`src/rtl/fu_issue_router_pkg.sv`:
```
// Shared issue-stage types: RS entry layout, ALU function codes and FU classification.
package fu_issue_router_pkg;

  typedef enum logic [4:0] {
    ALU_ADD, ALU_SUB, ALU_SLT, ALU_SLTU, ALU_AND, ALU_OR, ALU_XOR, ALU_SLL, ALU_SRL, ALU_SRA,
    ALU_MUL, ALU_MULH, ALU_MULHSU, ALU_MULHU,
    ALU_DIV, ALU_DIVU, ALU_REM, ALU_REMU, ALU_BRANCH, ALU_JAL, ALU_LOAD, ALU_STORE
  } ALU_FUNC;

  typedef struct packed {
    logic        valid;
    ALU_FUNC     alu_func;
    logic [31:0] pc;
    logic [4:0]  dest_reg;
  } RS_PACKET;

  typedef struct packed {
    RS_PACKET   packet;
    logic [5:0] rob_idx;
  } RS_OBJ;

  typedef enum logic [1:0] {FU_NONE, FU_ALU, FU_MUL, FU_OTHER} fu_class_t;

  function automatic fu_class_t classify_fu(RS_OBJ obj);
    fu_class_t cls;
    if (!obj.packet.valid) begin
      cls = FU_NONE;
    end else begin
      case (obj.packet.alu_func)
        ALU_ADD, ALU_SUB, ALU_AND, ALU_SLT, ALU_SLTU,
        ALU_OR, ALU_XOR, ALU_SRL, ALU_SLL, ALU_SRA:  cls = FU_ALU;
        ALU_MUL, ALU_MULH, ALU_MULHSU, ALU_MULHU:    cls = FU_MUL;
        default:                                     cls = FU_OTHER;
      endcase
    end
    return cls;
  endfunction

endpackage

```
`src/rtl/fu_issue_router_if.sv`:
```
// Bundle between the reservation station / execute units (master) and the issue router (slave).
interface fu_issue_router_if import fu_issue_router_pkg::*; #(
  parameter int unsigned WIDTH   = 2,
  parameter int unsigned NUM_ALU = 2,
  parameter int unsigned NUM_MUL = 1
) ();

  logic                    rollback_en;
  logic                    ld_in_ex;
  logic                    data_input;
  logic [NUM_ALU-1:0]      stall_alu;
  RS_OBJ [WIDTH-1:0]       issue_packet;

  RS_OBJ [NUM_ALU-1:0]     alu_packet;
  logic [NUM_ALU-1:0]      alu_valid;
  RS_OBJ [NUM_MUL-1:0]     mul_packet;
  logic [NUM_MUL-1:0]      mul_valid;
  RS_OBJ [WIDTH-1:0]       oth_packet;
  logic [WIDTH-1:0]        oth_valid;
  logic [WIDTH-1:0]        delete_confirm;
  logic [NUM_MUL-1:0]      mul_busy;

  modport master (
    output rollback_en, ld_in_ex, data_input, stall_alu, issue_packet,
    input  alu_packet, alu_valid, mul_packet, mul_valid, oth_packet, oth_valid,
    input  delete_confirm, mul_busy
  );

  modport slave (
    input  rollback_en, ld_in_ex, data_input, stall_alu, issue_packet,
    output alu_packet, alu_valid, mul_packet, mul_valid, oth_packet, oth_valid,
    output delete_confirm, mul_busy
  );

endinterface

```
`src/rtl/fu_issue_router_mul_busy_tracker.sv`:
```
// Per-multiplier occupancy counters; a unit is free once its counter has drained to zero.
module fu_issue_router_mul_busy_tracker #(
  parameter int unsigned NUM_MUL       = 1,
  parameter int unsigned MUL_LAT       = 4,
  parameter bit          MUL_PIPELINED = 1'b0
) (
  input  logic               clock,
  input  logic               reset,
  input  logic               flush,
  input  logic [NUM_MUL-1:0] grant,
  output logic [NUM_MUL-1:0] free
);

  localparam int unsigned CntW = $clog2(MUL_LAT + 1);

  if (MUL_PIPELINED) begin : g_pipelined
    assign free = '1;
  end else begin : g_counted
    logic [NUM_MUL-1:0][CntW-1:0] busy_cnt_q, busy_cnt_d;

    always_comb begin
      busy_cnt_d = busy_cnt_q;
      for (int m = 0; m < NUM_MUL; m++) begin
        if (flush) begin
          busy_cnt_d[m] = '0;
        end else if (grant[m]) begin
          // The grant cycle itself counts as the first cycle of occupancy.
          busy_cnt_d[m] = CntW'(MUL_LAT - 1);
        end else if (busy_cnt_q[m] != '0) begin
          busy_cnt_d[m] = busy_cnt_q[m] - CntW'(1);
        end
      end
    end

    always_ff @(posedge clock) begin
      if (reset) begin
        busy_cnt_q <= '0;
      end else begin
        busy_cnt_q <= busy_cnt_d;
      end
    end

    for (genvar m = 0; m < NUM_MUL; m++) begin : g_free
      assign free[m] = (busy_cnt_q[m] == '0);
    end
  end

endmodule

```
`src/rtl/fu_issue_router.sv`:
```
// Superscalar issue stage: classifies RS candidates and routes them onto ALU, MUL and OTHER lanes
// with round-robin slot priority so denied entries are served first on retry.
module fu_issue_router import fu_issue_router_pkg::*; #(
  parameter int unsigned WIDTH         = 2,
  parameter int unsigned NUM_ALU       = 2,
  parameter int unsigned NUM_MUL       = 1,
  parameter int unsigned MUL_LAT       = 4,
  parameter bit          MUL_PIPELINED = 1'b0
) (
  input  logic              clock,
  input  logic              reset,
  fu_issue_router_if.slave  bus
);

  localparam int unsigned PtrW = (WIDTH > 1) ? $clog2(WIDTH) : 1;
  localparam int unsigned SumW = PtrW + 1;

  logic flush, hold;
  assign flush = reset | bus.rollback_en;
  assign hold  = bus.ld_in_ex & ~bus.data_input;

  RS_OBJ [NUM_ALU-1:0] alu_packet_q, alu_packet_d;
  logic  [NUM_ALU-1:0] alu_valid_q, alu_valid_d;
  RS_OBJ [NUM_MUL-1:0] mul_packet_q, mul_packet_d;
  logic  [NUM_MUL-1:0] mul_valid_q, mul_valid_d;
  RS_OBJ [WIDTH-1:0]   oth_packet_q, oth_packet_d;
  logic  [WIDTH-1:0]   oth_valid_q, oth_valid_d;
  logic  [WIDTH-1:0]   delete_q, delete_d;
  logic  [PtrW-1:0]    rr_ptr_q, rr_ptr_d;

  logic  [NUM_MUL-1:0] mul_free, mul_grant;
  logic  [SumW-1:0]    sum;
  logic  [PtrW-1:0]    slot;
  logic                found, denied_seen;
  fu_class_t           cls;

  always_comb begin
    alu_packet_d = '0;
    alu_valid_d  = '0;
    mul_packet_d = '0;
    mul_valid_d  = '0;
    oth_packet_d = '0;
    oth_valid_d  = '0;
    delete_d     = '0;
    rr_ptr_d     = '0;
    mul_grant    = '0;
    sum          = '0;
    slot         = '0;
    found        = 1'b0;
    denied_seen  = 1'b0;
    cls          = FU_NONE;

    if (flush) begin
      // Everything stays at its zero default.
    end else if (hold) begin
      alu_packet_d = alu_packet_q;
      mul_packet_d = mul_packet_q;
      oth_packet_d = oth_packet_q;
      rr_ptr_d     = rr_ptr_q;
    end else begin
      for (int k = 0; k < WIDTH; k++) begin
        sum = {1'b0, rr_ptr_q} + SumW'(k);
        if (sum >= SumW'(WIDTH)) sum = sum - SumW'(WIDTH);
        slot  = sum[PtrW-1:0];
        cls   = classify_fu(bus.issue_packet[slot]);
        found = 1'b0;
        case (cls)
          FU_ALU: begin
            // alu_valid_d doubles as the "already taken this cycle" mask.
            for (int a = 0; a < NUM_ALU; a++) begin
              if (!found && !bus.stall_alu[a] && !alu_valid_d[a]) begin
                alu_valid_d[a]  = 1'b1;
                alu_packet_d[a] = bus.issue_packet[slot];
                delete_d[slot]  = 1'b1;
                found           = 1'b1;
              end
            end
          end
          FU_MUL: begin
            for (int m = 0; m < NUM_MUL; m++) begin
              if (!found && mul_free[m] && !mul_grant[m]) begin
                mul_grant[m]    = 1'b1;
                mul_valid_d[m]  = 1'b1;
                mul_packet_d[m] = bus.issue_packet[slot];
                delete_d[slot]  = 1'b1;
                found           = 1'b1;
              end
            end
          end
          FU_OTHER: begin
            oth_valid_d[slot]  = 1'b1;
            oth_packet_d[slot] = bus.issue_packet[slot];
            delete_d[slot]     = 1'b1;
            found              = 1'b1;
          end
          default: found = 1'b1;
        endcase
        if (!found && !denied_seen) begin
          rr_ptr_d    = slot;
          denied_seen = 1'b1;
        end
      end
    end
  end

  always_ff @(posedge clock) begin
    alu_packet_q <= alu_packet_d;
    alu_valid_q  <= alu_valid_d;
    mul_packet_q <= mul_packet_d;
    mul_valid_q  <= mul_valid_d;
    oth_packet_q <= oth_packet_d;
    oth_valid_q  <= oth_valid_d;
    delete_q     <= delete_d;
    rr_ptr_q     <= rr_ptr_d;
  end

  fu_issue_router_mul_busy_tracker #(
    .NUM_MUL       (NUM_MUL),
    .MUL_LAT       (MUL_LAT),
    .MUL_PIPELINED (MUL_PIPELINED)
  ) u_mul_busy (
    .clock (clock),
    .reset (reset),
    .flush (flush),
    .grant (mul_grant),
    .free  (mul_free)
  );

  assign bus.alu_packet     = alu_packet_q;
  assign bus.alu_valid      = alu_valid_q;
  assign bus.mul_packet     = mul_packet_q;
  assign bus.mul_valid      = mul_valid_q;
  assign bus.oth_packet     = oth_packet_q;
  assign bus.oth_valid      = oth_valid_q;
  assign bus.delete_confirm = delete_q;
  assign bus.mul_busy       = ~mul_free;

endmodule
```
`src/flat_wrapper.sv`:
```
// flat-port wrapper written by rule: the top's interface ports become plain ports
module fu_issue_router_flat import fu_issue_router_pkg::*;
#(
  parameter int unsigned WIDTH         = 2,
  parameter int unsigned NUM_ALU       = 2,
  parameter int unsigned NUM_MUL       = 1,
  parameter int unsigned MUL_LAT       = 4,
  parameter bit          MUL_PIPELINED = 1'b0
)
  (clock, reset, bus_rollback_en, bus_ld_in_ex, bus_data_input, bus_stall_alu, bus_issue_packet, bus_alu_packet, bus_alu_valid, bus_mul_packet, bus_mul_valid, bus_oth_packet, bus_oth_valid, bus_delete_confirm, bus_mul_busy);
  fu_issue_router_if #(.WIDTH(WIDTH), .NUM_ALU(NUM_ALU), .NUM_MUL(NUM_MUL)) bus_i ();
  input  logic clock;
  input  logic reset;
  input wire logic [$bits(bus_i.rollback_en)-1:0] bus_rollback_en;
  input wire logic [$bits(bus_i.ld_in_ex)-1:0] bus_ld_in_ex;
  input wire logic [$bits(bus_i.data_input)-1:0] bus_data_input;
  input wire logic [$bits(bus_i.stall_alu)-1:0] bus_stall_alu;
  input wire logic [$bits(bus_i.issue_packet)-1:0] bus_issue_packet;
  output wire logic [$bits(bus_i.alu_packet)-1:0] bus_alu_packet;
  output wire logic [$bits(bus_i.alu_valid)-1:0] bus_alu_valid;
  output wire logic [$bits(bus_i.mul_packet)-1:0] bus_mul_packet;
  output wire logic [$bits(bus_i.mul_valid)-1:0] bus_mul_valid;
  output wire logic [$bits(bus_i.oth_packet)-1:0] bus_oth_packet;
  output wire logic [$bits(bus_i.oth_valid)-1:0] bus_oth_valid;
  output wire logic [$bits(bus_i.delete_confirm)-1:0] bus_delete_confirm;
  output wire logic [$bits(bus_i.mul_busy)-1:0] bus_mul_busy;
  assign bus_i.rollback_en = bus_rollback_en;
  assign bus_i.ld_in_ex = bus_ld_in_ex;
  assign bus_i.data_input = bus_data_input;
  assign bus_i.stall_alu = bus_stall_alu;
  assign bus_i.issue_packet = bus_issue_packet;
  assign bus_alu_packet = bus_i.alu_packet;
  assign bus_alu_valid = bus_i.alu_valid;
  assign bus_mul_packet = bus_i.mul_packet;
  assign bus_mul_valid = bus_i.mul_valid;
  assign bus_oth_packet = bus_i.oth_packet;
  assign bus_oth_valid = bus_i.oth_valid;
  assign bus_delete_confirm = bus_i.delete_confirm;
  assign bus_mul_busy = bus_i.mul_busy;
  fu_issue_router #(.WIDTH(WIDTH), .NUM_ALU(NUM_ALU), .NUM_MUL(NUM_MUL), .MUL_LAT(MUL_LAT), .MUL_PIPELINED(MUL_PIPELINED)) u_core (.clock(clock), .reset(reset), .bus(bus_i));
endmodule
```
`config.mk`:
```
export PLATFORM = ihp-sg13g2
export DESIGN_NAME = fu_issue_router_flat
export DESIGN_NICKNAME = d
export VERILOG_FILES = /design/src/rtl/fu_issue_router_pkg.sv /design/src/rtl/fu_issue_router_if.sv /design/src/rtl/fu_issue_router_mul_busy_tracker.sv /design/src/rtl/fu_issue_router.sv /design/src/flat_wrapper.sv
export SDC_FILE = /design/constraint.sdc
export NUM_CORES = 1
export LEC_CHECK = 0
export ABC_AREA = 0
export BUFFER_PORTS_ARGS = -buffer_cell sg13g2_buf_2
export CELL_PAD_IN_SITES_DETAIL_PLACEMENT = 0
export CELL_PAD_IN_SITES_GLOBAL_PLACEMENT = 1
export CORE_MARGIN = 22
export CORE_UTILIZATION = 40
export CTS_BUF_LIST = sg13g2_buf_16
export CTS_CLUSTER_SIZE = 7
export DETAILED_ROUTE_END_ITERATION = 6
export PLACE_DENSITY_LB_ADDON = 0.15
export SKIP_CTS_REPAIR_TIMING = 1
export SLEW_MARGIN = 5
export SYNTH_ARGS = -nofsm -noshare
export SYNTH_HDL_FRONTEND = slang
export SYNTH_HIERARCHICAL = 1
export SYNTH_SLANG_ARGS = --single-unit
```
`constraint.sdc`:
```
create_clock -name clock -period 2.5 [get_ports clock]
set_input_delay 0.5 -clock clock [delete_from_list [all_inputs] [get_ports clock]]
set_output_delay 0.5 -clock clock [all_outputs]
set_load 0.05 [all_outputs]
```
`ihp-sg13g2_excerpts/config.mk`:
```
# From ihp-sg13g2/config.mk (excerpt)
# The design's config.mk overrides what is set with ?=.
export DONT_USE_CELLS += \
sg13g2_lgcp_1 \
sg13g2_sighold \
sg13g2_slgcp_1 \
sg13g2_dfrbp_2
export MIN_ROUTING_LAYER    ?= Metal2
export MAX_ROUTING_LAYER    ?= Metal5
```
`ihp-sg13g2_excerpts/tech.lef`:
```
# From ihp-sg13g2/lef/sg13g2_tech.lef (excerpt)
LAYER Metal1
  TYPE ROUTING ;
  DIRECTION HORIZONTAL ;
  PITCH 0.42 ;
  WIDTH 0.16 ;
END Metal1
LAYER Metal2
  TYPE ROUTING ;
  DIRECTION VERTICAL ;
  PITCH 0.48 ;
  WIDTH 0.20 ;
END Metal2
LAYER Metal3
  TYPE ROUTING ;
  DIRECTION HORIZONTAL ;
  PITCH 0.42 ;
  WIDTH 0.20 ;
END Metal3
LAYER Metal4
  TYPE ROUTING ;
  DIRECTION VERTICAL ;
  PITCH 0.48 ;
  WIDTH 0.20 ;
END Metal4
LAYER Metal5
  TYPE ROUTING ;
  DIRECTION HORIZONTAL ;
  PITCH 0.42 ;
  WIDTH 0.20 ;
END Metal5
# From ihp-sg13g2/lef/sg13g2_stdcell.lef (excerpt)
SITE CoreSite
  CLASS CORE ;
  SIZE 0.48 BY 3.78 ;
END CoreSite
```
`ihp-sg13g2_excerpts/setRC.tcl`:
```
# From ihp-sg13g2/setRC.tcl (excerpt)
# kohm/um and pF/um, for estimates until the routed wires are extracted.
set_layer_rc -layer Metal2 -resistance 2.53519E-03 -capacitance 1.69121E-04
set_layer_rc -layer Metal3 -resistance 1.54329E-03 -capacitance 1.82832E-04
set_layer_rc -layer Metal4 -resistance 6.31424E-04 -capacitance 1.66454E-04
set_layer_rc -layer Metal5 -resistance 6.84051E-04 -capacitance 8.57431E-05
set_wire_rc -signal -resistance 2.07259E-03 -capacitance 1.73072E-04
set_wire_rc -clock -resistance 2.48603E-03 -capacitance 1.44812E-04
```
`ihp-sg13g2_excerpts/cells.lib`:
```
/* An excerpt, not the whole library; the values are those that the flow read. Cells: for some kinds
   of gate, the type with the most instances after synthesis of the first run. Some cells of the
   worst setup path after layout of the first run are included. Some of that path's arcs have their
   delay table, in full. Of an arc's conditions, only those that set its delay on the path are kept.
   Further tables are examples, with their first few index points only. Everything else is left out.
   */
/* ihp-sg13g2/lib/sg13g2_stdcell_typ_1p20V_25C.lib */
library (sg13g2_stdcell_typ_1p20V_25C) {
  delay_model : table_lookup;
  capacitive_load_unit (1,pf);
  leakage_power_unit : "1pW";
  time_unit : "1ns";
  voltage_unit : "1V";
  nom_temperature : 25;
  nom_voltage : 1.2;
  operating_conditions (sg13g2_stdcell_typ_1p20V_25C) {
    process : 1;
    temperature : 25;
    voltage : 1.2;
  }
  lu_table_template (TIMING_DELAY_7x7ds1) {
    variable_1 : input_net_transition;
    variable_2 : total_output_net_capacitance;
  }
  power_lut_template (passive_POWER_7x1ds1) {
    variable_1 : input_transition_time;
  }
  cell (sg13g2_a21oi_1) {
    area : 9.072;
    pin (Y) {
      direction : "output";
      function : "!((A1*A2)+B1)";
      timing () {
        related_pin : "A2";
        timing_sense : negative_unate;
        timing_type : combinational;
        cell_rise (TIMING_DELAY_7x7ds1) {
          index_1 ("0.0186, 0.0966, 0.174, 0.3294, 0.6408, 1.263, 2.5074");
          index_2 ("0.001, 0.0234, 0.039, 0.0648, 0.108, 0.18, 0.3");
          values ( \
            "0.0549455, 0.186451, 0.276798, 0.42621, 0.675843, 1.09195, 1.7847", \
            "0.0831245, 0.219637, 0.310125, 0.459486, 0.709508, 1.12567, 1.81979", \
            "0.100136, 0.247476, 0.338835, 0.488364, 0.738427, 1.15533, 1.84734", \
            "0.12236, 0.296557, 0.393826, 0.546295, 0.796906, 1.21322, 1.90683", \
            "0.149599, 0.375366, 0.487611, 0.654506, 0.914106, 1.33362, 2.02739", \
            "0.180584, 0.486707, 0.627909, 0.826543, 1.11728, 1.56075, 2.26428", \
            "0.221985, 0.635455, 0.826465, 1.08257, 1.43728, 1.94731, 2.70578" \
          );
        }
      }
    }
    pin (A1) {
      direction : "input";
      capacitance : 0.00301392;
    }
    pin (A2) {
      direction : "input";
      capacitance : 0.00304949;
    }
    pin (B1) {
      direction : "input";
      capacitance : 0.00287829;
    }
  }
  cell (sg13g2_dfrbpq_1) {
    area : 48.9888;
    cell_leakage_power : 510.516;
    pin (Q) {
      direction : "output";
      function : "IQ";
    }
    pin (CLK) {
      direction : "input";
      capacitance : 0.00276968;
      internal_power () {
        rise_power (passive_POWER_7x1ds1) {
          index_1 ("0.0186, 0.0966, 0.174");
          values ( \
            "0.0110468, 0.0106605, 0.0106869" \
          );
        }
      }
    }
    pin (D) {
      direction : "input";
      capacitance : 0.00141962;
    }
    pin (RESET_B) {
      direction : "input";
      capacitance : 0.00508666;
    }
    ff (IQ,IQN) {
      clear : "RESET_B'";
      clocked_on : "CLK";
      next_state : "D";
    }
  }
  cell (sg13g2_inv_1) {
    area : 5.4432;
    cell_leakage_power : 63.0032;
    pin (Y) {
      direction : "output";
      function : "!(A)";
    }
    pin (A) {
      direction : "input";
      capacitance : 0.00286745;
    }
  }
  cell (sg13g2_nand2_1) {
    area : 7.2576;
    cell_leakage_power : 81.2456;
    pin (Y) {
      direction : "output";
      function : "!(A*B)";
      timing () {
        related_pin : "A";
        timing_sense : negative_unate;
        timing_type : combinational;
        cell_fall (TIMING_DELAY_7x7ds1) {
          index_1 ("0.0186, 0.0966, 0.174, 0.3294, 0.6408, 1.263, 2.5074");
          index_2 ("0.001, 0.0234, 0.039, 0.0648, 0.108, 0.18, 0.3");
          values ( \
            "0.0301493, 0.124142, 0.187883, 0.29313, 0.469409, 0.762919, 1.25192", \
            "0.0529312, 0.165599, 0.230177, 0.335584, 0.511926, 0.805905, 1.2946", \
            "0.0657727, 0.201198, 0.27019, 0.377409, 0.55381, 0.84744, 1.33675", \
            "0.083334, 0.257155, 0.338092, 0.455491, 0.636576, 0.930417, 1.41947", \
            "0.108238, 0.339725, 0.442995, 0.58445, 0.789091, 1.09727, 1.58804", \
            "0.142924, 0.458353, 0.594399, 0.778627, 1.03151, 1.38982, 1.91688", \
            "0.191579, 0.617376, 0.80621, 1.05328, 1.38733, 1.84044, 2.47157" \
          );
        }
      }
    }
    pin (A) {
      direction : "input";
      capacitance : 0.00288593;
    }
    pin (B) {
      direction : "input";
      capacitance : 0.00297812;
    }
  }
  cell (sg13g2_o21ai_1) {
    area : 9.072;
    cell_leakage_power : 126.64;
    pin (Y) {
      direction : "output";
      function : "!((A1+A2)*B1)";
      timing () {
        related_pin : "B1";
        timing_sense : negative_unate;
        timing_type : combinational;
        when : "(!A1 * A2)";
        cell_rise (TIMING_DELAY_7x7ds1) {
          index_1 ("0.0186, 0.0966, 0.174, 0.3294, 0.6408, 1.263, 2.5074");
          index_2 ("0.001, 0.0234, 0.039, 0.0648, 0.108, 0.18, 0.3");
          values ( \
            "0.0262113, 0.103863, 0.156151, 0.242507, 0.386914, 0.627693, 1.0289", \
            "0.049992, 0.147256, 0.200681, 0.287231, 0.43188, 0.672791, 1.0747", \
            "0.0625123, 0.18345, 0.241251, 0.329751, 0.474512, 0.715363, 1.11694", \
            "0.0802571, 0.241576, 0.311932, 0.411152, 0.56194, 0.803997, 1.20556", \
            "0.103777, 0.328262, 0.421662, 0.547293, 0.722422, 0.979961, 1.38616", \
            "0.13537, 0.446501, 0.576663, 0.744918, 0.972709, 1.28196, 1.72688", \
            "0.176977, 0.604649, 0.788552, 1.02673, 1.33513, 1.7471, 2.29607" \
          );
        }
      }
    }
    pin (A1) {
      direction : "input";
      capacitance : 0.00337155;
    }
    pin (A2) {
      direction : "input";
      capacitance : 0.0033406;
    }
    pin (B1) {
      direction : "input";
      capacitance : 0.00320963;
    }
  }
}
```
# Word level (Yosys, flattened, before mapping)
# Memories as Yosys holds them, arrays and structs flattened.
# Index checks and enable logic that the tools add are counted.
[totals] inputBits=105 wordCells=184 reg_bits=256 output_inout_bits=253 mem_count=2 mem_bits_ro=64
[memory_table] name="(name not given)" words=16 word_bits=2 read_ports=1 rd_clocked_by_memory_dff=0 write_ports=0 line="fu_issue_router_pkg.sv:29" text="case (obj.packet.alu_func)"
[memory_table] name="(name not given)" words=16 word_bits=2 read_ports=1 rd_clocked_by_memory_dff=0 write_ports=0 line="fu_issue_router_pkg.sv:29"
[classes] n_bitwise=9 n_eq_ne=6 n_mux=102 n_reduce_logical=23 n_addsub=4 magnitude_cmp=6
[ops] operator="$mux W49" n=14
[ops] operator="$mux W98" n=6
[ops] operator="$and A98 B98 Y98" n=1
[ops] operator="$bwmux W98" n=1
[ops] operator="$demux W49 S1" n=2
[ops] operator="$mux W2" n=32
[ops] operator="$mux W1" n=41
[ops] operator="$pmux W2 S3" n=2
[ops] operator="$logic_not A1 Y1" n=9
[ops] operator="$eq A2 B2 Y1 const B" n=4
[ops] operator="$logic_and A1 B1 Y1" n=8
[ops] operator="$or A2 B2 Y2" n=4
[ops] operator="$eq A2 B1 Y1 const B" n=2
[ops] operator="$lt A1 B2 Y1 const B" n=2
[ops] operator="$pmux W1 S2" n=2
[ops] operator="$reduce_or A2 Y1" n=2
[ops] operator="$logic_not A3 Y1" n=1
[ops] operator="$reduce_bool A3 Y1" n=1
[ops] operator="$reduce_or A3 Y1" n=1
[ops] operator="$sub A3 B1 Y3 const B" n=1
[ops] operator="$add A1 B1 Y2 const B" n=1
[ops] operator="$demux W1 S1" n=2
[ops] operator="$ge A1 B1 Y1 const B" n=2
[ops] operator="$ge A1 B2 Y1 const B" n=1
[ops] operator="6 further kinds" n=8

# Longest topological paths before layout
# Gate-level depths: netlist of the first run.
# An unclocked memory read counts as a cell.
[logic_depth] ltp_word=37 depth_mapped=11 depth_no_buf=8

# Hierarchy
# The synthesis of the first run kept the hierarchy.
[by_module_without_submodules] mod="fu_issue_router" area_per_inst_um2=21899.8 instances=1 cells_per_inst=1367 seq_area_each_um2=12198.2
[by_module_without_submodules] mod="fu_issue_router_mul_busy_tracker" area_per_inst_um2=283.0 instances=1 cells_per_inst=15 seq_area_each_um2=147.0

# Worst setup path before layout of the first run
# OpenSTA, ideal clock, no wires.
[synth_timing] path_type="input to register" start="in bus_issue_packet[93]" end="reg u_core.alu_packet_q, in the netlist u_core/bus.alu_packet[54]" arrival_ps=1418 required_time_ps=2376 path_buffers=3 setup_ps=124 slack_ps=958 cell_stages=9 path_cell_list="buf_2 > or2_1 > a22oi_1 > nand3_1 > a21oi_2 > buf_4 > buf_8 > a22oi_1 > a21oi_1"
[synth_between] elab_chain_len=22 elab_cells_between_ends=32 classes_between="eq/ne: 2; mux: 22; reduce/logical: 6; memory: 2"
[synth_rtl] item="start, declared" line="flat_wrapper.sv:18" text="input wire logic [$bits(bus_i.issue_packet)-1:0] bus_issue_packet;"
[synth_rtl] item="$mux W49 (implied by the code) (2 in a row)" line="fu_issue_router.sv:65" text="cls = classify_fu(bus.issue_packet[slot]);"
[synth_rtl] item="$mem_v2 Z16 W2"
[synth_rtl] item="$mux W2" line="fu_issue_router_pkg.sv:29"
[synth_rtl] item="$mux W2" line="fu_issue_router_pkg.sv:26" text="if (!obj.packet.valid) begin"
[synth_rtl] item="$mux W2" line="fu_issue_router.sv:55" text="end else if (hold) begin"
[synth_rtl] item="$mux W2" line="fu_issue_router.sv:53" text="if (flush) begin"
[synth_rtl] item="$eq A2 B1 Y1" line="fu_issue_router.sv:67" text="case (cls)"
[synth_rtl] item="$mux W2" line="fu_issue_router.sv:67"
[synth_rtl] item="[4 not listed]"
[synth_rtl] item="$mux W1" line="fu_issue_router.sv:71" text="if (!found && !bus.stall_alu[a] && !alu_valid_d[a]) begin"
[synth_rtl] item="$mux W1" line="fu_issue_router.sv:67"
[synth_rtl] item="$mux W1" line="fu_issue_router.sv:55"
[synth_rtl] item="$mux W1" line="fu_issue_router.sv:53"
[synth_rtl] item="$logic_not A1 Y1" line="fu_issue_router.sv:71"
[synth_rtl] item="$logic_and A1 B1 Y1 (2 in a row)" line="fu_issue_router.sv:71"
[synth_rtl] item="$mux W49" line="fu_issue_router.sv:71"
[synth_rtl] item="$mux W98 *" line="fu_issue_router.sv:67"
[synth_rtl] item="end signal, assigned" line="fu_issue_router.sv:107" text="alu_packet_q <= alu_packet_d;"
[synth_rtl] item="end, declared" line="fu_issue_router.sv:22" text="RS_OBJ [NUM_ALU-1:0] alu_packet_q, alu_packet_d;"
# Mark *: on every way between the ends. The rest lies on a longest branch, timed or not. The select of a mux whose other input is x is not followed.
# A chain may end at the register's enable or synchronous reset.

# Final worst setup path of the first run
[layout_timing] start="reg u_core.rr_ptr_q" end="reg u_core.mul_packet_q, in the netlist u_core/bus.mul_packet[20]"
[layout_between] elab_chain_len=19 elab_cells_between_ends=36 classes_between="add/sub: 3; order compare: 2; eq/ne: 2; mux: 25; reduce/logical: 2; memory: 2"
[layout_rtl] item="start, declared" line="fu_issue_router.sv:29" text="logic [PtrW-1:0] rr_ptr_q, rr_ptr_d;"
[layout_rtl] item="start signal, assigned" line="fu_issue_router.sv:114" text="rr_ptr_q <= rr_ptr_d;"
[layout_rtl] item="$ge A1 B2 Y1 or $sub A1 B1 Y1 (tied branches)" line="fu_issue_router.sv:63" text="if (sum >= SumW'(WIDTH)) sum = sum - SumW'(WIDTH);"
[layout_rtl] item="$mux W1" line="fu_issue_router.sv:63"
[layout_rtl] item="$mux W1" line="fu_issue_router.sv:55"
[layout_rtl] item="$mux W1" line="fu_issue_router.sv:53"
[layout_rtl] item="$mux W49 (implied by the code) (2 in a row)" line="fu_issue_router.sv:65, fu_issue_router.sv:84"
[layout_rtl] item="$mem_v2 Z16 W2"
[layout_rtl] item="$mux W2" line="fu_issue_router_pkg.sv:29"
[layout_rtl] item="$mux W2" line="fu_issue_router_pkg.sv:26"
[layout_rtl] item="[2 not listed]"
[layout_rtl] item="$eq A2 B2 Y1" line="fu_issue_router.sv:67"
[layout_rtl] item="$mux W1" line="fu_issue_router.sv:67"
[layout_rtl] item="$mux W1" line="fu_issue_router.sv:55"
[layout_rtl] item="$mux W1" line="fu_issue_router.sv:53"
[layout_rtl] item="$logic_not A1 Y1" line="fu_issue_router.sv:81" text="if (!found && mul_free[m] && !mul_grant[m]) begin"
[layout_rtl] item="$logic_and A1 B1 Y1" line="fu_issue_router.sv:81"
[layout_rtl] item="$mux W49" line="fu_issue_router.sv:81"
[layout_rtl] item="$mux W49 *" line="fu_issue_router.sv:67"
[layout_rtl] item="end signal, assigned" line="fu_issue_router.sv:109" text="mul_packet_q <= mul_packet_d;"
[layout_rtl] item="end, declared" line="fu_issue_router.sv:24" text="RS_OBJ [NUM_MUL-1:0] mul_packet_q, mul_packet_d;"
# Marked as above.

# Use of the excerpt's cells after synthesis of the first run
[synth_cell_usage] cell_type="o21ai_1" n=333 total_area_um2=3021.0
[synth_cell_usage] cell_type="dfrbpq_1" n=252 total_area_um2=12345.2
[synth_cell_usage] cell_type="nand2_1" n=197 total_area_um2=1429.7
[synth_cell_usage] cell_type="inv_1" n=150 total_area_um2=816.5
[synth_cell_usage] cell_type="a21oi_1" n=96 total_area_um2=870.9
[synth_cell_usage] cell_type="types not in the excerpt (27)" n=354 total_area_um2=3699.6
[synth_cell_usage] cell_type="total" n=1382 total_area_um2=22182.9

# Cell delays on the worst setup path of the routed design of the first run
# Loads are pin plus wire capacitance. Wire resistance can move a delay away from a plain table lookup.
[layout_launch] path_type="register to register" launch_clock_arrival_ns=0.2620
[layout_path_arcs] cell_type="dfrbpq_1" arc="CLK->Q" edge_in_out="rise->rise" input_wire_delay_ns=0.0000 input_transition_ns=0.0255 fanout=4 load_cap_pF=0.0134 arc_delay_ns=0.1959 out_arrival_ns=0.4578
[layout_path_arcs] cell_type="buf_1" arc="A->X" edge_in_out="rise->rise" input_wire_delay_ns=0.0000 input_transition_ns=0.0632 fanout=6 load_cap_pF=0.0229 arc_delay_ns=0.1331 out_arrival_ns=0.5910
[layout_path_arcs] cell_type="buf_1" arc="A->X" edge_in_out="rise->rise" input_wire_delay_ns=0.0001 input_transition_ns=0.1001 fanout=8 load_cap_pF=0.0380 arc_delay_ns=0.1910 out_arrival_ns=0.7821
[layout_path_arcs] cell_type="buf_1" arc="A->X" edge_in_out="rise->rise" input_wire_delay_ns=0.0004 input_transition_ns=0.1604 fanout=8 load_cap_pF=0.0432 arc_delay_ns=0.2215 out_arrival_ns=1.0040
[layout_path_arcs] cell_type="buf_2" arc="A->X" edge_in_out="rise->rise" input_wire_delay_ns=0.0016 input_transition_ns=0.1813 fanout=6 load_cap_pF=0.0265 arc_delay_ns=0.1597 out_arrival_ns=1.1652
[layout_path_arcs] cell_type="buf_1" arc="A->X" edge_in_out="rise->rise" input_wire_delay_ns=0.0004 input_transition_ns=0.0674 fanout=8 load_cap_pF=0.0359 arc_delay_ns=0.1711 out_arrival_ns=1.3367
[layout_path_arcs] cell_type="buf_1" arc="A->X" edge_in_out="rise->rise" input_wire_delay_ns=0.0008 input_transition_ns=0.1518 fanout=7 load_cap_pF=0.0272 arc_delay_ns=0.1750 out_arrival_ns=1.5126
[layout_path_arcs] cell_type="buf_1" arc="A->X" edge_in_out="rise->rise" input_wire_delay_ns=0.0002 input_transition_ns=0.1172 fanout=8 load_cap_pF=0.0354 arc_delay_ns=0.1882 out_arrival_ns=1.7011
[layout_path_arcs] cell_type="nand2_1" arc="A->Y" edge_in_out="rise->fall" input_wire_delay_ns=0.0004 input_transition_ns=0.1500 fanout=1 load_cap_pF=0.0057 arc_delay_ns=0.0885 out_arrival_ns=1.7899
[layout_path_arcs] cell_type="o21ai_1" arc="B1->Y" edge_in_out="fall->rise" input_wire_delay_ns=0.0001 input_transition_ns=0.0645 fanout=3 load_cap_pF=0.0147 arc_delay_ns=0.0947 out_arrival_ns=1.8847
[layout_path_arcs] cell_type="a22oi_1" arc="B1->Y" edge_in_out="rise->fall" input_wire_delay_ns=0.0002 input_transition_ns=0.1774 fanout=1 load_cap_pF=0.0058 arc_delay_ns=0.1071 out_arrival_ns=1.9920
[layout_path_arcs] cell_type="a21oi_1" arc="A2->Y" edge_in_out="fall->rise" input_wire_delay_ns=0.0000 input_transition_ns=0.0900 fanout=1 load_cap_pF=0.0032 arc_delay_ns=0.0938 out_arrival_ns=2.0859
[layout_path_end] arrival_ns=2.0859 required_time_ns=2.6344 slack_ns=0.5484

==> results.md, run 1 <==
* Final count of pins violating max slew at 0
* Synth Register Bits at 252
* Worst Setup Path Type: reg -> reg
* IO Port Bufs at 354
* Total CTS buffers at 45
* Clock Tree Root: buf_16
* Nets at 2,205
* Clock transition at the registers of the reported paths at 0.03 ns
* GRT Total Usage at 0.0995
* Hold WC Path Type: reg -> reg
* Synth warnings at 5
* Worst-path fanout max at 8
* Routed Antenna Nets at 0
* Vias post-DR at 11,700
* Power Density at 354 nW/um2
* Tcrit/Tclk final at 0.781
* Netlist cell types at 32
* Multi-input logic area at 7790 um2
* Slowest stage delay, CP at 0.22 ns
* Most used flip-flop cell after synthesis: dfrbpq_1
* Gr ovfl total at 0
* Final hold violation count at 0
* P_int at 8.62 mW
* Die Y at 280 um
* Slowest CP cell: buf_1
* Switching power at 1.88 mW
* Metal2 Routed Length at 31,000 um
* # DRC at 0
* Reg area at 12,300 um2
* Routed wl Metal3 at 28,600 um
* Initial antenna violation count at 0
* Crit path time final at 1.95 ns
* Status: finished clean
* Worst skew pair latency at 0.26 ns
* Largest net degree at the start of global routing at 9
* GP Congestion at 0.568
* Worst Reg-to-Reg Cells at 11
* Required time of the worst setup path at 2.63 ns
* Die W at 280 um
* Worst Skew at 0.00767 ns
* Tap cells at 0
* Fraction of layout cells with a size suffix above 1 at 0.205
* WL/cell at 29.1 um
* Vias in the first global route at 11,900
* CP Cell Sequence: buf_1, buf_1, buf_1, buf_2, buf_1, buf_1, buf_1, nand2_1, o21ai_1, a22oi_1, a21oi_1
* Via density at 5.58
* H-tree levels at 3
* Clock Power Share at 0.397
* TNS Setup at 0 ns
* First-pass GRT wire length at 87,900 um
* Initial DRC count at 558
* Critical Path Most Common Cell: buf_1
* Worst setup EP type: flip-flop
* Static Leakage at 1740 nW
* Mapped Area at 22,200 um2
* Peak supply drop at 7.52 mV
* Synth Instances at 1,382
* Metal4 routed WL at 1500 um
* Switch share at 0.179
* N_diodes at 0
* Number of fill cells at 3,199
* Hold depth at 2
* RSZ-0062 raised after global routing: false
* Max Used Layer: Metal5
* Sequential-to-total area share from yosys stat at 0.557
* Startpoint Class: flip-flop
* Max-fanout violation count at 0
* CTS tree: built
* Critical Path AT at 2.09 ns
* Sink Count at 252
* Detailed placement HPWL at 50,400 um
* Std cell rows at 62
* Initial Utilization at 0.403
* Measured slew at the worst slew-check pin at 0.278 ns
* Seq pwr share at 0.535
* Die Footprint at 78,100 um2
* Core area at 55,100 um2
* Synthesis-to-layout area growth at 33.6%
* Setup slack after layout at 0.548 ns
* Comb power frac at 0.068
* Slew margin rel. at 0.889
* Final setup fails at 0
* DRT Pass-1 Iters at 5
* Max Cap Viol at 0
* Highest Clock Rate at 0.512 GHz
* CTS max path bufs at 3
* Final WL at 61,100 um
* Post-Place Worst Slack at 0.425 ns
* Boundary Pins at 358
* Synthesized area per cell at 16.1 um2
[power groups by stage]
| stage | Sequential [mW] | Clock (mW) | Combinational (mW) |
|---|---|---|---|
| 2_1_floorplan | 5.79 | 0 | 0.319 |
| 3_3_place_gp | 5.66 | 0 | 0.704 |
| 3_5_place_dp | 5.66 | 0 | 0.710 |
| 4_1_cts | 5.62 | 4.21 | 0.713 |
| 5_1_grt | 5.62 | 4.36 | 0.787 |
| 6_report | 5.62 | 4.17 | 0.716 |
[layer usage]
| layer | global-route usage | up-vias |
|---|---|---|
| Metal3 | 0.168 | 226 |
| Metal1 | - | 6157 |
| Metal2 | 0.236 | 5340 |
| Metal5 | 0 | - |
| Metal4 | 0.00111 | 2 |
[flip-flops by register name (all words and copies together) (netlist names), 2 cells and up]
| name | cells |
|---|---|
| u_core/bus.oth_packet | 98 |
| u_core/bus.delete_confirm | 2 |
| u_core/bus.alu_valid | 2 |
| u_core/bus.oth_valid | 2 |
| u_core/bus.alu_packet | 96 |
| u_core/bus.mul_packet | 47 |
| u_core/u_mul_busy/g_counted.busy_cnt_q | 3 |
[cell usage in the layout (no fill, tap or decap), types with 6 or more instances in the layout]
| master | instances |
|---|---|
| buf_2 | 369 |
| nand2b_1 | 6 |
| nand3_1 | 7 |
| buf_1 | 173 |
| buf_16 | 49 |
| a22oi_1 | 144 |
| a21oi_1 | 96 |
| nor2b_1 | 6 |
| dfrbpq_1 | 252 |
| tiehi | 252 |
| a21o_1 | 7 |
| nor2_1 | 16 |
| nand2_1 | 197 |
| o21ai_1 | 333 |
| inv_1 | 150 |
[Yosys cell counts (6+ instances only)]
cell type,n,area (um2)
a21oi_1,96,871
dfrbpq_1,252,12300
nor2_1,16,116
buf_8,12,283
buf_2,26,236
inv_1,150,816
nand2b_1,6,54.4
nand2_1,197,1430
nand3_1,7,63.5
buf_1,77,559
a21o_1,7,88.9
o21ai_1,333,3020
a22oi_1,144,1560
nor2b_1,6,54.4
buf_4,9,131
[final timing paths]
| path | start | end | slack [ns] |
|---|---|---|---|
| worst max-delay path | u_core/rr_ptr_q | u_core/bus.mul_packet[20] | 0.55 |
| worst min-delay path | u_core/bus.oth_packet[61] | u_core/bus.oth_packet[61] | 0.28 |
| worst max register to register | u_core/rr_ptr_q | u_core/bus.mul_packet[20] | 0.55 |
| worst min register to register | u_core/bus.oth_packet[61] | u_core/bus.oth_packet[61] | 0.28 |
[metrics by stage]
step                      hold slack (ns)  power, mW  cells  instance area [um2]  utilization
after floorplan                     0.289       6.11   1634                24000            -
after global placement              0.272       6.36   2053                27400        0.498
after detailed placement            0.275       6.37   2053                27400        0.498
after CTS                           0.283       10.5   2102                29600        0.538
after global routing                0.292       10.8   2102                29600        0.538
final                               0.279       10.5   2102                29600        0.538
[logic make-up (layout without fill, tap and decap cells)]
| family | after synthesis | in the layout | share of synthesized area |
|---|---|---|---|
| and+or+nand+nor | 257 | 257 | 0.0904 |
| AOI/OAI and AO/OA | 588 | 588 | 0.255 |
| buffers and inverters | 275 | 743 | 0.0916 |
| DFF | 252 | 252 | 0.557 |
| other | 3 | 255 | 0.000982 |
| xor gates and xnor gates | 2 | 2 | 0.00131 |
| muxes | 5 | 5 | 0.00409 |
[cell type report]
class,count,share of cell area
flip-flops and latches,252,0.416
multi-input cells,852,0.263
repair buffers,543,0.156
clock buffers,49,0.0750
tie cells,255,0.0624
inverters,151,0.0278
[worst max-delay path, delay by kind of cell (launching register included)]
family / cells / cell delay (ns)
flops: 1 / 0.20
compound gates: 3 / 0.29
buf+inv: 7 / 1.23
simple gates: 1 / 0.09
No activity file was read; power rests on OpenSTA's default activity.
==> run 2, diff against run 1 <==
- CORE_UTILIZATION: 40 -> 38
- clock period: 2.5 -> 1.6 ns (I/O delays scaled with it)
==> results.md, run 2 (synthesis results as in run 1) <==
* Static Leakage at 1870 nW (was 1740 nW)
* Routed Antenna Nets at 0 (unchanged)
* Crit path max-delay family: buffers and inverters (unchanged)
* Required time of the worst setup path at 1.73 ns (was 2.63 ns)
* Highest Clock Rate at 0.667 GHz (was 0.512 GHz)
* Total power draw at 16.5 mW (was 10.5 mW)
* Boundary Pins at 358 (unchanged)
* FF-to-FF Start: u_core/rr_ptr_q (unchanged)
* Commonest cells after routing, fill and taps aside: buf_2 (385), o21ai_1 (333), tiehi (252) (was buf_2 (369), o21ai_1 (333), dfrbpq_1 (252), tiehi (252), nand2_1 (197))
* H-tree levels at 3 (unchanged)
* Metal2 Routed Length at 31,300 um (was 31,000 um)
* Finished Layout Cells at 2,122 (was 2,102)
* Die Y at 286 um (was 280 um)
* CTS tree: built (unchanged)
* DRT Pass-1 Iters at 5 (unchanged)
* Setup slack after layout at 0.100 ns (was 0.548 ns)
* Nets at 2,225 (was 2,205)
* Worst-path fanout max at 8 (unchanged)
* Clock Tree Root: buf_16 (unchanged)
* Slowest stage delay, CP at 0.23 ns (was 0.22 ns)
* Synthesis-to-layout area growth at 37.1% (was 33.6%)
* CTS max path bufs at 3 (unchanged)
* Dpl cell area at 28,100 um2 (was 27,400 um2)
* Design area at 30,400 um2 (was 29,600 um2)
* Power Density at 543 nW/um2 (was 354 nW/um2)
* Fraction of layout cells with a size suffix above 1 at 0.233 (was 0.205)
* Final WL at 63,000 um (was 61,100 um)
* Final count of pins violating max slew at 0 (unchanged)
* Worst Reg-to-Reg Cells at 9 (was 11)
* Post-Place Worst Slack at -0.0571 ns (was 0.425 ns)
* Max Cap Viol at 0 (unchanged)
* # DRC at 0 (unchanged)
* Crit path from: u_core/rr_ptr_q (unchanged)
* Measured slew at the worst slew-check pin at 0.299 ns (was 0.278 ns)
* First-pass GRT wire length at 90,400 um (was 87,900 um)
* CP Capture Point: u_core/bus.oth_packet[89] (was u_core/bus.mul_packet[20])
* Cells after DPL at 2,064 (was 2,053)
* Detailed placement HPWL at 51,600 um (was 50,400 um)
* Status: finished clean (unchanged)
* Final setup fails at 0 (unchanged)
* Tcrit/Tclk final at 0.937 (was 0.781)
* Largest net degree at the start of global routing at 9 (unchanged)
* Fin util at 0.529 (was 0.538)
* Final hold violation count at 0 (unchanged)
* TNS Setup at 0 ns (unchanged)
* Total CTS buffers at 45 (unchanged)
* Largest register FFs at 98 (unchanged)
* Peak supply drop at 7.96 mV (was 7.52 mV)
* Routed wl Metal3 at 30,000 um (was 28,600 um)
* Via density at 5.50 (was 5.58)
* Worst Setup Path Type: reg -> reg (unchanged)
* Initial DRC count at 534 (was 558)
* Max Used Layer: Metal5 (unchanged)
* Initial Utilization at 0.386 (was 0.403)
* WL/cell at 29.7 um (was 29.1 um)
* Critical path depth at 9 (was 11)
* Critical Path AT at 1.63 ns (was 2.09 ns)
* Clock transition at the registers of the reported paths at 0.02 ns (was 0.03 ns)
* Slew margin rel. at 0.881 (was 0.889)
* Hold Slack at 0.211 ns (was 0.279 ns)
* Die Footprint at 81,600 um2 (was 78,100 um2)
* Metal4 routed WL at 1640 um (was 1500 um)
* Core area at 57,500 um2 (was 55,100 um2)
* CP Cell Sequence: buf_1, nand3_1, a22oi_1, o21ai_1, inv_1, a22oi_1, buf_2, buf_8, o21ai_1 (was buf_1, buf_1, buf_1, buf_2, buf_1, buf_1, buf_1, nand2_1, o21ai_1, a22oi_1, a21oi_1)
* Tap cells at 0 (unchanged)
* Most common cell after layout, fill and taps aside: buf_2 (unchanged)
* Initial antenna violation count at 0 (unchanged)
* Gr ovfl total at 0 (unchanged)
* Std cell rows at 63 (was 62)
* IO Port Bufs at 354 (unchanged)
* Worst setup EP type: flip-flop (unchanged)
* Slowest CP cell: dfrbpq_2 (was buf_1)
* Die W at 286 um (was 280 um)
* Worst skew pair latency at 0.26 ns (about the same)
* Startpoint Class: flip-flop (unchanged)
* GP Congestion at 0.565 (was 0.568)
* R2r endpoint: u_core/bus.oth_packet[89] (was u_core/bus.mul_packet[20])
* Hold WC Path Type: in -> reg (was reg -> reg)
* Sink Count at 252 (unchanged)
* N_diodes at 0 (unchanged)
* Vias in the first global route at 12,100 (was 11,900)
* CP bufs+invs at 4 (was 7)
* Max-fanout violation count at 0 (unchanged)
* Crit path time final at 1.50 ns (was 1.95 ns)
* GRT Total Usage at 0.0981 (was 0.0995)
* R2R Setup Slk at 0.10 ns (was 0.55 ns)
* Vias post-DR at 11,700 (about the same)
* Worst Skew at 0.00492 ns (was 0.00767 ns)
run 2: worst min path at each step:
stage                                                         start                                        end  slack (ns)  cells past startpoint
after floorplan           u_core/u_mul_busy/g_counted.busy_cnt_q[2]  u_core/u_mul_busy/g_counted.busy_cnt_q[2]        0.29                      2
after global placement                    u_core/bus.oth_packet[56]                  u_core/bus.oth_packet[56]        0.27                      2
after detailed placement                  u_core/bus.oth_packet[35]                  u_core/bus.oth_packet[35]        0.28                      2
after CTS                                                     reset  u_core/u_mul_busy/g_counted.busy_cnt_q[0]        0.17                      2
after global routing                                          reset  u_core/u_mul_busy/g_counted.busy_cnt_q[1]        0.17                      2
final                                                         reset  u_core/u_mul_busy/g_counted.busy_cnt_q[0]        0.21                      2
run 2: layout make-up:
type | count | area, um2
Fill cell | 3337 | 27100
Sequential cell | 252 | 12300
Timing Repair Buffer | 563 | 5370
Clock buffer | 49 | 2220
Multi-Input combinational cell | 852 | 7800
Inverter | 151 | 824
Tie cell | 255 | 1850
run 2: routing by layer:
metal / track usage / vias to the layer above
Metal3: 0.170 / 219
Metal5: 0 / -
Metal1: - / 6190
Metal2: 0.226 / 5259
Metal4: 0.00250 / 2
run 2: power by group:
part / total (mW) / internal [mW] / switching [mW]
registers: 8.78 / 8.72 / 0.0565
logic: 1.19 / 0.353 / 0.835
clock network: 6.56 / 4.45 / 2.10
total: 16.5 / 13.5 / 3.00
==> run 3, diff against run 2 <==
- RECOVER_POWER: default -> 25
- SLEW_MARGIN: 5 -> 20
==> results.md, run 3 (synthesis results as in run 1) <==
* Status: finished clean (unchanged)
* Vias post-DR at 11,600 (was 11,700)
* Most common cell after layout, fill and taps aside: o21ai_1 (was buf_2)
* Tcrit/Tclk final at 0.936 (was 0.937)
* Worst Skew at 0.00474 ns (was 0.00492 ns)
* Sink Count at 252 (unchanged)
* Fraction of layout cells with a size suffix above 1 at 0.175 (was 0.233)
* Worst setup EP type: flip-flop (unchanged)
* Hold Slack at 0.253 ns (was 0.211 ns)
* Initial antenna violation count at 0 (unchanged)
* Die W at 286 um (unchanged)
* Hold WC Path Type: in -> reg (unchanged)
* Nets at 2,225 (unchanged)
* Final setup fails at 0 (unchanged)
* Gr ovfl total at 0 (unchanged)
* Startpoint Class: flip-flop (unchanged)
* IO Port Bufs at 354 (unchanged)
* N_diodes at 0 (unchanged)
* Tap cells at 0 (unchanged)
* Final WL at 62,800 um (was 63,000 um)
* Boundary Pins at 358 (unchanged)
* Critical Path AT at 1.63 ns (about the same)
* Detailed placement HPWL at 51,600 um (unchanged)
* Worst skew pair latency at 0.26 ns (about the same)
* Via density at 5.49 (was 5.50)
* Max Cap Viol at 0 (unchanged)
* Required time of the worst setup path at 1.73 ns (about the same)
* Final hold violation count at 0 (unchanged)
* Commonest cells after routing, fill and taps aside: o21ai_1 (333), buf_2 (262), buf_1 (256) (was buf_2 (385), o21ai_1 (333), tiehi (252))
* TNS Setup at 0 ns (unchanged)
* Max-fanout violation count at 0 (unchanged)
* H-tree levels at 3 (unchanged)
* Std cell rows at 63 (unchanged)
* Measured slew at the worst slew-check pin at 0.305 ns (was 0.299 ns)
* Synthesis-to-layout area growth at 36.1% (was 37.1%)
* Worst Setup Path Type: reg -> reg (unchanged)
* Total CTS buffers at 45 (unchanged)
* Initial DRC count at 519 (was 534)
* DRT Pass-1 Iters at 5 (unchanged)
* Die Footprint at 81,600 um2 (unchanged)
* Crit path time final at 1.50 ns (about the same)
* Final count of pins violating max slew at 0 (unchanged)
* Largest net degree at the start of global routing at 9 (unchanged)
* GP Congestion at 0.565 (unchanged)
* Vias in the first global route at 12,100 (unchanged)
* Die Y at 286 um (unchanged)
* CTS tree: built (unchanged)
* WL/cell at 29.6 um (was 29.7 um)
* GRT Total Usage at 0.0981 (unchanged)
* CTS max path bufs at 3 (unchanged)
* Static Leakage at 1870 nW (about the same)
* # DRC at 0 (unchanged)
* Highest Clock Rate at 0.667 GHz (about the same)
* First-pass GRT wire length at 90,400 um (unchanged)
* Core area at 57,500 um2 (unchanged)
* Initial Utilization at 0.386 (unchanged)
* Routed Antenna Nets at 0 (unchanged)
* Clock Tree Root: buf_16 (unchanged)
* Worst-path fanout max at 8 (unchanged)
* Slew margin rel. at 0.879 (was 0.881)
* Peak supply drop at 7.94 mV (was 7.96 mV)
* Largest register FFs at 98 (unchanged)
* Power Density at 547 nW/um2 (was 543 nW/um2)
* Clock transition at the registers of the reported paths at 0.02 ns (about the same)
run 3: cell count changes in the layout (fill, tap and decap cells not counted):
| cell | previous run | this run |
|---|---|---|
| buf_2 | 385 | 262 |
| buf_1 | 133 | 256 |
run 3: stage by stage:
stage | worst slack (ns) | instances | util | cell area, um2 | power [mW]
4_1_cts | -0.115 | 2113 | 0.527 | 30300 | 16.6
5_1_grt | -0.00281 | 2122 | 0.525 | 30200 | 16.9
3_3_place_gp | -0.0444 | 2064 | 0.489 | 28100 | 10.0
2_1_floorplan | 0.238 | 1634 | - | 24000 | 9.55
3_5_place_dp | -0.0571 | 2064 | 0.489 | 28100 | 10.0
6_report | 0.102 | 2122 | 0.525 | 30200 | 16.5
run 3: power by group:
group,internal (mW),switching (mW)
combinational,0.340,0.835
sequential,8.72,0.0555
clock,4.45,2.11
run 3: metal layers:
metal,vias to the layer above,global-route usage,routed length [um]
Metal4,0,0.00250,1620
Metal3,206,0.170,30100
Metal1,6185,-,-
Metal2,5254,0.226,31200
Metal5,-,0,0
run 3: worst max-delay path, cell delays in order, from the launching register on:
cell and delay (ns):
dfrbpq_2 0.23, buf_8 0.10, buf_4 0.11, nand3b_1 0.12, o21ai_1 0.10, nand3_1 0.14
a21oi_2 0.14, buf_8 0.13, buf_1 0.11, a22oi_1 0.10, a21oi_1 0.10
run 3: area by class of cell:
class,instances,area (um2)
sequential,252,12300
tie,255,1850
fill,3391,27300
inverter,151,824
multi-input combinational,852,7800
timing repair buffer,563,5150
clock buffer,49,2220
run 3: path summary, 6_finish.rpt:
| check | from | to | slack (ns) | cells after the start |
|---|---|---|---|---|
| max | u_core/rr_ptr_q | u_core/bus.alu_packet[89] | 0.10 | 10 |
| min | bus_issue_packet[34] | u_core/bus.oth_packet[34] | 0.25 | 3 |
| max reg2reg | u_core/rr_ptr_q | u_core/bus.alu_packet[89] | 0.10 | 10 |
| min reg2reg | u_core/bus.oth_packet[35] | u_core/bus.oth_packet[35] | 0.28 | 2 |
